--- src/rtl/apb_master_bridge.sv ---
// apb_master_bridge: single-outstanding core load/store port to APB master, with watchdog abort
module apb_master_bridge #(
  parameter int ADDR_WIDTH = 32,
  parameter int DATA_WIDTH = 32,
  parameter int TIMEOUT    = 255
) (
  input  logic                  pclk,
  input  logic                  presetn,
  input  logic                  cpu_req,
  input  logic                  cpu_we,
  input  logic [ADDR_WIDTH-1:0] cpu_addr,
  input  logic [DATA_WIDTH-1:0] cpu_wdata,
  input  logic [3:0]            cpu_wstrb,
  output logic                  cpu_busy,
  output logic                  cpu_done,
  output logic                  cpu_err,
  output logic [DATA_WIDTH-1:0] cpu_rdata,
  output logic [ADDR_WIDTH-1:0] paddr,
  output logic [DATA_WIDTH-1:0] pdata,
  input  logic [DATA_WIDTH-1:0] prdata,
  output logic                  psel,
  output logic                  penable,
  output logic                  pwrite,
  output logic [3:0]            pstb,
  input  logic                  pready,
  input  logic                  perr
);
  localparam int WW = (TIMEOUT < 1) ? 1 : $clog2(TIMEOUT + 1);
  localparam logic [WW-1:0] WD_LAST = WW'(TIMEOUT - 1);
  typedef enum logic [1:0] {IDLE, SETUP, ACCESS} state_t;
  state_t state;
  logic [WW-1:0] wd;
  // IDLE/SETUP/ACCESS sequencer; every output is a flop updated here
  always_ff @(posedge pclk) begin
    if (!presetn) begin
      state     <= IDLE;
      psel      <= 1'b0;
      penable   <= 1'b0;
      pwrite    <= 1'b0;
      cpu_busy  <= 1'b0;
      cpu_done  <= 1'b0;
      cpu_err   <= 1'b0;
      paddr     <= '0;
      pdata     <= '0;
      pstb      <= '0;
      cpu_rdata <= '0;
      wd        <= '0;
    end else begin
      cpu_done <= 1'b0;
      cpu_err  <= 1'b0;
      case (state)
        IDLE: if (cpu_req) begin
          state    <= SETUP;
          psel     <= 1'b1;
          cpu_busy <= 1'b1;
          paddr    <= cpu_addr;
          pdata    <= cpu_wdata;
          pwrite   <= cpu_we;
          pstb     <= cpu_we ? cpu_wstrb : 4'hF;
          wd       <= '0;
        end
        SETUP: begin
          state   <= ACCESS;
          penable <= 1'b1;
        end
        ACCESS: if (pready) begin
          state    <= IDLE;
          psel     <= 1'b0;
          penable  <= 1'b0;
          cpu_busy <= 1'b0;
          cpu_done <= 1'b1;
          cpu_err  <= perr;
          if (!pwrite) cpu_rdata <= prdata;
        end else if (TIMEOUT != 0 && wd == WD_LAST) begin
          state     <= IDLE;
          psel      <= 1'b0;
          penable   <= 1'b0;
          cpu_busy  <= 1'b0;
          cpu_done  <= 1'b1;
          cpu_err   <= 1'b1;
          cpu_rdata <= '0;
        end else begin
          wd <= wd + 1'b1;
        end
        default: state <= IDLE;
      endcase
    end
  end
endmodule

--- config.mk ---
export PLATFORM = ihp-sg13g2
export DESIGN_NAME = apb_master_bridge
export DESIGN_NICKNAME = d
export VERILOG_FILES = /design/src/rtl/apb_master_bridge.sv
export SDC_FILE = /design/constraint.sdc
export NUM_CORES = 1
export LEC_CHECK = 0
export ABC_AREA = 1
export BUFFER_PORTS_ARGS = -buffer_cell sg13g2_buf_4
export CAP_MARGIN = 0
export CORE_UTILIZATION = 55
export CTS_CLUSTER_DIAMETER = 200
export DETAILED_ROUTE_END_ITERATION = 8
export GPL_ROUTABILITY_DRIVEN = 0
export GPL_TIMING_DRIVEN = 0
export HOLD_SLACK_MARGIN = 0.08
export PLACE_DENSITY_LB_ADDON = 0.25
export SYNTH_ARGS = -nofsm -noshare
export SYNTH_HDL_FRONTEND = slang
export SYNTH_SLANG_ARGS = --single-unit
--- constraint.sdc ---
create_clock -name pclk -period 2.6 [get_ports pclk]
set_clock_uncertainty 0.15 [all_clocks]
set_input_delay 0.52 -clock pclk [delete_from_list [all_inputs] [get_ports pclk]]
set_output_delay 0.52 -clock pclk [all_outputs]
set_load 0.02 [all_outputs]
==> flow_summary_export.csv, run 1 <==
group,metric,value,unit
outcome,status,"complete, but fails checks",
outcome,violations,"fanout limit",
clock_tree,cts_setup_buffers,0,
worst_hold_path,hold_depth,3,
floorplan,die_w,169,um
global_routing,antenna_found_initial,0,
sta,layout_setup_ws,936,ps
critical_path,cp_top_family,"buffers and inverters",
detailed_routing,drt_wl_total,22800,um
global_routing,grt_overflow_total,0,
sta,drv_fanout,1,
worst_hold_path,min-delay-start,"cpu_wdata[23]",
sta,period_needed,1660,ps
synthesis,netlist_area,9840,um^2
placement,hpwlAfterDp,18300,um
global_routing,grt_usage,10.9,%
detailed_routing,drt_first_pass_iters,4,
sta,setup-violations-final,0,
sta,fin_crit_sh,64.0,%
worst_hold_path,min_to,"pdata[23]",
critical_path,r2r_start,"state[0]",
clock_tree,root_buffer,"buf_4",
clock_tree,cts_resized,0,
critical_path,cp_max_fo,8,
clock_tree,clkSlewWorstSetupHoldPaths,40,ps
floorplan,ios,212,
clock_tree,clockBufferDepth,3,
synthesis,postSynthCellCount,603,
sta,rsz0062_at_grt,"false",
detailed_routing,antenna_left,0,
final_layout,final_nets,1119,
power,ir_drop,4.33,mV
sta,hold_violations,0,
clock_tree,cts_tree,"done",
detailed_routing,drt_iter0_drc,294,
final_layout,finalNonFillerCells,1024,
clock_tree,insertion_delay,420,ps
floorplan,dieArea,28500,um^2
final_layout,drive_gt1_share,34.8,%
detailed_routing,via_count,4972,
sta,tns,0,ps
floorplan,rows,35,
placement,port-buffer-count,209,
critical_path,critPathCaptureType,"flop",
detailed_routing,wl_per_cell,22.3,um
clock_tree,cts_buffers,49,
final_layout,layout_common_cells,"buf_4 (253), nand2_1 (150), dfrbpq_1 (115), tiehi (115), inv_1 (89)",
power,cellLeakagePower,309,nW
critical_path,reg2reg_slack,940,ps
critical_path,criticalPathCategory,"reg -> reg",
floorplan,coreArea,17700,um^2
sta,relSlewSlack,89.2,%
global_routing,grt_pass1_wl,35300,um
floorplan,nWellTaps,0,
critical_path,crit_arrival,1790,ps
critical_path,cp.required,2730,ps
floorplan,die_h,169,um
critical_path,critPathBufInv,8,
critical_path,reg2reg_to,"paddr[4]",
placement,pre_cts_ws,534,ps
clock_tree,cts_sinks,115,
power,power_density,301,nW/um^2
detailed_routing,remaining_drc_errors,0,
flow_run,drv_cap,0,
synthesis,ys_seq_area_share,57.2,%
critical_path,reg2regPathDepth,12,
final_layout,antenna_cells,0,
critical_path,critPathLaunchType,"flop",
clock_tree,cts_max_level,5,
final_layout,area_growth,51.3,%
synthesis,synth_seq_cells,115,
critical_path,cp_cell_sequence,"inv_1, nand3_1, buf_4, inv_2, nor2_1, buf_2, buf_8, buf_1, buf_4, buf_1, nand2_1, o21ai_1",
final_layout,final_common_cell,"buf_4",
clock_tree,hold_buffers,0,
sta,max_freq,601,MHz
global_routing,grt_pass1_vias,5156,
sta,holdWs,119,ps
synthesis,netlist-cell-type-count,23,
synthesis,ys_warn_count,1,
placement,dpl.cell_count,962,
critical_path,critical-path-max-stage-delay,200,ps
synthesis,avgSynthCellArea,16.3,um^2
detailed_routing,routed_via_density,4.86,
sta,slew_violations,0,
global_routing,grt_max_degree,17,
critical_path,crit_path_top_delay_cell,"dfrbpq_1",
worst_hold_path,holdCritPathClass,"in -> reg",
sta,worst_slew_pin_slew,272,ps
floorplan,initial_utilization,55.8,%
-- sequential cells by signal, indices dropped and copies added, names as in the netlist --
name       flops
pwrite         1
psel           1
cpu_err        1
state          2
pstb           4
penable        1
paddr         32
pdata         32
wd             8
cpu_rdata     32
cpu_done       1
-- power breakdown --
part           switching [mW]  total, mW  internal [mW]
clock                   0.542       1.47          0.926
combinational           0.238      0.474          0.236
sequential             0.0370       2.55           2.51
total                   0.816       4.49           3.67
-- area by class of cell --
class | instances | area, um^2
flip-flops and latches | 115 | 5630
multi-input cells | 367 | 3200
fillers | 644 | 2760
tie cells | 115 | 835
plain buffers | 42 | 568
repair buffers | 245 | 3290
inverters | 78 | 432
clock buffers | 49 | 856
clock inverters | 13 | 70.8
-- cell usage after synthesis, drive strengths merged --
cell type | number | area, um^2
nor2b | 6 | 58.1
o21ai | 69 | 626
inv | 78 | 432
nor3 | 1 | 9.07
nand4 | 32 | 348
and2 | 1 | 9.07
a21oi | 15 | 136
dfrbpq | 115 | 5630
tiehi | 1 | 7.26
nand2b | 1 | 9.07
nand2 | 155 | 1140
nor2 | 82 | 820
nand3 | 5 | 45.4
buf | 42 | 568
-- metrics by stage --
| step | total power, mW | cell area, um^2 | utilization [%] |
|---|---|---|---|
| after floorplan | 2.78 | 10700 | - |
| after global routing | 4.64 | 14900 | 84.4 |
| after global placement | 3.01 | 13700 | 77.6 |
| after detailed placement | 3.04 | 14000 | 79.1 |
| final | 4.49 | 14900 | 84.4 |
| after CTS | 4.50 | 14900 | 84.4 |
-- logic make-up after synthesis --
family                 after synthesis  share of synthesized area [%]
and+or+nand+nor                    283                           24.8
buffers and inverters              120                           10.2
DFF                                115                           57.2
AOI/OAI and AO/OA                   84                           7.74
other                                1                         0.0737
-- worst min-delay path, delay by kind of cell --
family / cells / cell delay (ps)
buffers and inverters: 2 / 90
AO/OA/AOI/OAI: 1 / 50
-- layer usage --
layer | wire length, um | global-route usage, % | vias to the layer above
Metal2 | 12500 | 28.5 | 2164
Metal4 | 607 | 0 | 2
Metal5 | 22 | 0 | -
Metal1 | - | - | 2694
Metal3 | 9640 | 16.5 | 112
-- how the worst max path moves through the flow --
stage,endpoint,cells past startpoint,slack [ps],from
6_report,paddr[4],12,940,state[0]
5_1_grt,paddr[9],12,820,state[0]
3_3_place_gp,paddr[2],10,1030,cpu_req
2_1_floorplan,cpu_rdata[18],10,1170,pready
4_1_cts,cpu_rdata[14],11,940,state[1]
3_5_place_dp,paddr[9],10,530,presetn
Power figures use the tool's default switching activity.
==> run 2, diff against run 1 <==
- ABC_AREA: 1 -> 0
- CORE_UTILIZATION: 55 -> 51
- clock period: 2.6 -> 1.7 ns (I/O delays scaled with it)
==> flow_summary_export.csv, run 2 <==
group,metric,value,unit
synthesis,synth_flop_cell,"dfrbpq_1",
synthesis,avgSynthCellArea,17.8,um^2
outcome,status,"complete, but fails checks",
power,power_density,443,nW/um^2
clock_tree,clkSlewWorstSetupHoldPaths,40,ps
clock_tree,insertion_delay,420,ps
detailed_routing,drt_wl_total,36500,um
synthesis,synth.largest_area_cell,"dfrbpq_1",
critical_path,cp.required,1820,ps
final_layout,layout_common_cells,"buf_4 (248), nand2_1 (135), dfrbpq_1 (115), tiehi (115), dlygate4sd3_1 (104)",
global_routing,grt_pass1_vias,6495,
sta,slew_violations,0,
detailed_routing,drt_first_pass_iters,5,
sta,max_freq,592,MHz
floorplan,initial_utilization,53.0,%
clock_tree,cts_buffers,49,
critical_path,criticalPathCategory,"reg -> reg",
detailed_routing,antenna_left,0,
worst_hold_path,holdCritPathClass,"in -> reg",
global_routing,grt_usage,16.4,%
synthesis,ys_seq_area_share,58.8,%
outcome,violations,"fanout limit",
critical_path,crit_arrival,1810,ps
sta,fin_crit_sh,99.4,%
clock_tree,cts_tree,"done",
sta,relSlewSlack,90.7,%
worst_hold_path,hold_depth,4,
floorplan,dieArea,29600,um^2
sta,drv_fanout,1,
clock_tree,cts_max_level,5,
sta,tns,0,ps
worst_hold_path,min-delay-start,"cpu_req",
sta,period_needed,1690,ps
floorplan,die_h,172,um
floorplan,die_w,172,um
flow_run,drv_cap,0,
critical_path,reg2regPathDepth,9,
synthesis,synth_seq_cells,115,
critical_path,reg2reg_to,"cpu_rdata[3]",
final_layout,reg.largest.list,"cpu_rdata: 32 flops, paddr: 32 flops, pdata: 32 flops",
critical_path,cp_max_fo,8,
critical_path,critPathLaunchType,"flop",
sta,setup-violations-final,0,
synthesis,yosysMostFrequentCell,"nand2_1",
floorplan,coreArea,18100,um^2
placement,hpwlAfterDp,20300,um
detailed_routing,routed_via_density,6.21,
final_layout,final_nets,1166,
synthesis,yosysTopAreaCellShare,58.8,%
global_routing,antenna_found_initial,0,
clock_tree,cts_sinks,115,
final_layout,num-fill-cells,420,
detailed_routing,routedLengthmetal2,18500,um
sta,worst_slew_pin_slew,234,ps
global_routing,grt_overflow_total,0,
final_layout,area_growth,71.2,%
critical_path,critPathCaptureType,"flop",
synthesis,postSynthCellCount,539,
detailed_routing,wl_per_cell,34.1,um
detailed_routing,route.metal4.wl,4970,um
power,cellLeakagePower,304,nW
global_routing,grt_pass1_wl,52600,um
clock_tree,clockBufferDepth,3,
critical_path,reg2reg_slack,10,ps
synthesis,synthTopCellsByCount,"nand2_1 (135), dfrbpq_1 (115), a21oi_1 (102)",
global_routing,grt_max_degree,17,
final_layout,final_util,90.7,%
final_layout,final_common_cell,"buf_4",
synthesis,ys_top_cells_by_area,"dfrbpq_1 (59%), nand2_1 (10%), a21oi_1 (9.7%)",
synthesis,netlist_area,9580,um^2
floorplan,nWellTaps,0,
detailed_routing,remaining_drc_errors,0,
worst_hold_path,min_to,"wd[3]",
detailed_routing,drt_iter0_drc,598,
floorplan,rows,35,
sta,hold_violations,0,
floorplan,ios,212,
synthesis,ys_warn_count,1,
synthesis,netlist-cell-type-count,29,
clock_tree,root_buffer,"buf_4",
final_layout,antenna_cells,0,
placement,port-buffer-count,210,
detailed_routing,via_count,6654,
power,p_total,7.27,mW
final_layout,drive_gt1_share,28.2,%
power,ir_drop,7.78,mV
critical_path,r2r_start,"state[0]",
detailed_routing,metal3WireLength,13000,um
run 2: area by class of cell:
cell class,instances,area [um^2],area share (%)
clock inverter,13,70.8,0.431
multi-input combinational,364,3170,19.3
tie,115,835,5.09
sequential,115,5630,34.3
inverter,10,54.4,0.332
timing repair buffer,356,5070,30.9
buffer,49,717,4.37
clock buffer,49,856,5.22
run 2: report_power, final:
part,internal [mW],switching [mW]
registers,3.84,0.0711
clock network,1.42,0.953
logic,0.510,0.474
run 2: cells by family after synthesis:
family | synth area share (%)
flip-flops | 58.8
XOR/XNOR | 0.303
AND/OR/NAND/NOR | 17.9
other | 0.0757
buffers and inverters | 8.05
AO/OA/AOI/OAI | 14.5
multiplexers | 0.379
run 2: layer usage:
metal   share of wire, %  global-route usage (%)
Metal3                36                    20.0
Metal2                51                    45.8
Metal5              0.13                       0
Metal4                14                    3.27
run 2: worst max path at each step:
stage / slack (ps) / cells after the start / from / endpoint
2_1_floorplan: 480 / 7 / pready / cpu_rdata[24]
3_5_place_dp: 3 / 9 / pready / cpu_rdata[29]
4_1_cts: 5 / 8 / wd[4] / state[1]
6_report: 10 / 9 / state[0] / cpu_rdata[3]
5_1_grt: -30 / 9 / state[0] / cpu_rdata[11]
3_3_place_gp: 330 / 5 / presetn / cpu_rdata[26]
run 2: critical path, cell delays in order, from the launching register on:
cell and delay, ps:
dfrbpq_1 190, buf_8 80, buf_1 160, nand2b_2 180
a21o_1 90, buf_4 110, buf_4 100, buf_1 190
a22oi_1 130, a21oi_1 160
run 2: through the flow:
stage	worst slack, ps	instances	hold slack, ps	instance area (um^2)
5_1_grt	-32.4	1071	132	16400
6_report	10.6	1071	150	16400
3_5_place_dp	3.00	903	132	13700
3_3_place_gp	328	863	132	13500
4_1_cts	4.55	1069	126	16400
2_1_floorplan	484	653	113	10400
run 2: repair_timing:
item	in CTS	in global routing
endpoints found under the setup margin	0	31
setup buffers	0	2
endpoints found under the hold margin	104	0
gates resized for setup	0	3
hold buffers	104	0
==> run 3, diff against run 2 <==
- ABC_AREA: 0 -> 1
==> flow_summary_export.csv, run 3 (synthesis gave the netlist of run 1 again) <==
group,metric,value,unit
floorplan,nWellTaps,0,
detailed_routing,drt_first_pass_iters,5,
flow_run,drv_cap,0,
critical_path,criticalPathCategory,"reg -> reg",
clock_tree,clockBufferDepth,3,
floorplan,rows,36,
clock_tree,clkSlewWorstSetupHoldPaths,40,ps
critical_path,critPathBufInv,8,
critical_path,cp-endpoint,"paddr[9]",
floorplan,coreArea,18800,um^2
final_layout,layout_common_cells,"buf_4 (254), nand2_1 (149), dfrbpq_1 (115), tiehi (115), dlygate4sd3_1 (100)",
detailed_routing,routed_via_density,5.35,
critical_path,cp.required,1830,ps
critical_path,reg2regPathDepth,12,
power,power_density,431,nW/um^2
floorplan,ios,212,
detailed_routing,drt_wl_total,30300,um
sta,rsz0062_at_grt,"false",
critical_path,crit_arrival,1720,ps
sta,relSlewSlack,90.0,%
final_layout,final_area,16600,um^2
final_layout,reg.largest.list,"cpu_rdata: 32 flops, paddr: 32 flops, pdata: 32 flops",
final_layout,final_nets,1221,
sta,period_needed,1590,ps
critical_path,critPathLaunchType,"flop",
final_layout,num-fill-cells,540,
clock_tree,cts_tree,"done",
clock_tree,cts_buffers,49,
detailed_routing,antenna_left,0,
floorplan,die_w,174,um
global_routing,grt_overflow_total,0,
placement,place_area,14000,um^2
outcome,violations,"fanout limit",
critical_path,critical-path-max-stage-delay,200,ps
detailed_routing,remaining_drc_errors,0,
floorplan,initial_utilization,52.3,%
sta,setup-violations-final,0,
placement,hpwlAfterDp,18300,um
final_layout,final_util,88.1,%
clock_tree,cts_sinks,115,
clock_tree,cts_max_level,5,
critical_path,cp_top_family,"buffers and inverters",
critical_path,reg2reg_to,"paddr[9]",
clock_tree,root_buffer,"buf_4",
critical_path,cp_cell_sequence,"inv_1, nand3_1, buf_4, inv_2, nor2_1, buf_4, buf_8, buf_2, buf_4, buf_2, nand2_1, o21ai_1",
sta,max_freq,629,MHz
sta,hold_violations,0,
final_layout,area_growth,68.3,%
detailed_routing,wl_per_cell,26.9,um
final_layout,drive_gt1_share,32.6,%
critical_path,crit_path_top_delay_cell,"dfrbpq_1",
critical_path,crit_start,"state[0]",
critical_path,reg2reg_slack,110,ps
critical_path,cp_max_fo,8,
detailed_routing,via_count,6021,
sta,drv_fanout,1,
critical_path,worst_path_most_repeated_cell,"buf_4",
global_routing,grt_pass1_wl,45900,um
power,ir_drop,12.5,mV
critical_path,critPathCaptureType,"flop",
worst_hold_path,holdCritPathClass,"in -> reg",
global_routing,grt_usage,13.4,%
global_routing,antenna_found_initial,0,
global_routing,grt_max_degree,17,
final_layout,final_common_cell,"buf_4",
outcome,status,"complete, but fails checks",
sta,slew_violations,0,
placement,port-buffer-count,209,
critical_path,cp.depth,12,
sta,worst_slew_pin_slew,252,ps
critical_path,r2r_start,"state[0]",
detailed_routing,drt_iter0_drc,540,
floorplan,die_h,174,um
worst_hold_path,hold_depth,5,
clock_tree,insertion_delay,430,ps
global_routing,grt_pass1_vias,6079,
sta,fin_crit_sh,93.5,%
floorplan,dieArea,30300,um^2
final_layout,antenna_cells,0,
power,cellLeakagePower,331,nW
run 3: changes by cell type in the layout (fill, tap and decap cells not counted), moves of 9 or more:
cell | previous run | this run
a21oi_1 | 102 | 15
inv_1 | 23 | 89
o21ai_1 | 4 | 69
nor2_2 | 1 | 62
a22oi_1 | 35 | 0
nand4_1 | 2 | 32
nand3_1 | 34 | 5
buf_8 | 33 | 19
nand2_1 | 135 | 149
nor3_1 | 13 | 1
buf_1 | 51 | 42
run 3: metrics by stage:
stage                     power (mW)  hold WS (ps)  setup TNS (ps)  cells  setup WS, ps
after CTS                       7.05          84.8               0   1124          27.6
after detailed placement        4.65           134           -4780    962          -163
final                           7.15           102               0   1126           111
after global routing            7.37          80.7               0   1126          13.9
after floorplan                 4.25           112               0    717           451
after global placement          4.60           123               0    926           297
run 3: layer usage:
layer,vias to the layer above,GRT usage [%],routed length (um)
Metal5,-,0,55
Metal3,331,17.4,11300
Metal4,4,1.71,2520
Metal2,2789,37.1,16400
Metal1,2897,-,-
run 3: layout make-up:
class,instances,area (um^2),area share [%]
Sequential cell,115,5630,34.0
Timing Repair Buffer,347,4960,29.9
Multi-Input combinational cell,367,3210,19.4
Clock buffer,49,856,5.17
Tie cell,115,835,5.04
Buffer,42,573,3.46
Inverter,78,432,2.61
Clock inverter,13,70.8,0.427
run 3: where the power goes:
group | switching [mW] | total, mW | internal, mW
sequential | 0.0678 | 3.90 | 3.84
clock | 0.904 | 2.32 | 1.42
combinational | 0.430 | 0.920 | 0.490
total | 1.40 | 7.15 | 5.75
run 3: repair_timing:
| item | CTS | global route |
|---|---|---|
| setup buffers | 0 | 2 |
| hold buffers | 100 | 0 |
| resized for setup | 0 | 12 |
| endpoints found under the hold margin | 97 | 0 |
| endpoints found under the setup margin | 0 | 49 |
run 3: tightest hold or removal path, delay by kind of cell:
kind / cells / cell delay, ps
buffers and inverters: 1 / 60
AND/OR/NAND/NOR: 4 / 260
run 3: worst min path at each step:
stage / to / slack, ps / start
after floorplan: wd[6] / 110 / wd[6]
after global placement: wd[6] / 120 / wd[6]
after detailed placement: paddr[3] / 130 / paddr[3]
after CTS: cpu_rdata[24] / 80 / prdata[24]
after global routing: cpu_rdata[22] / 80 / prdata[22]
final: cpu_rdata[24] / 100 / prdata[24]
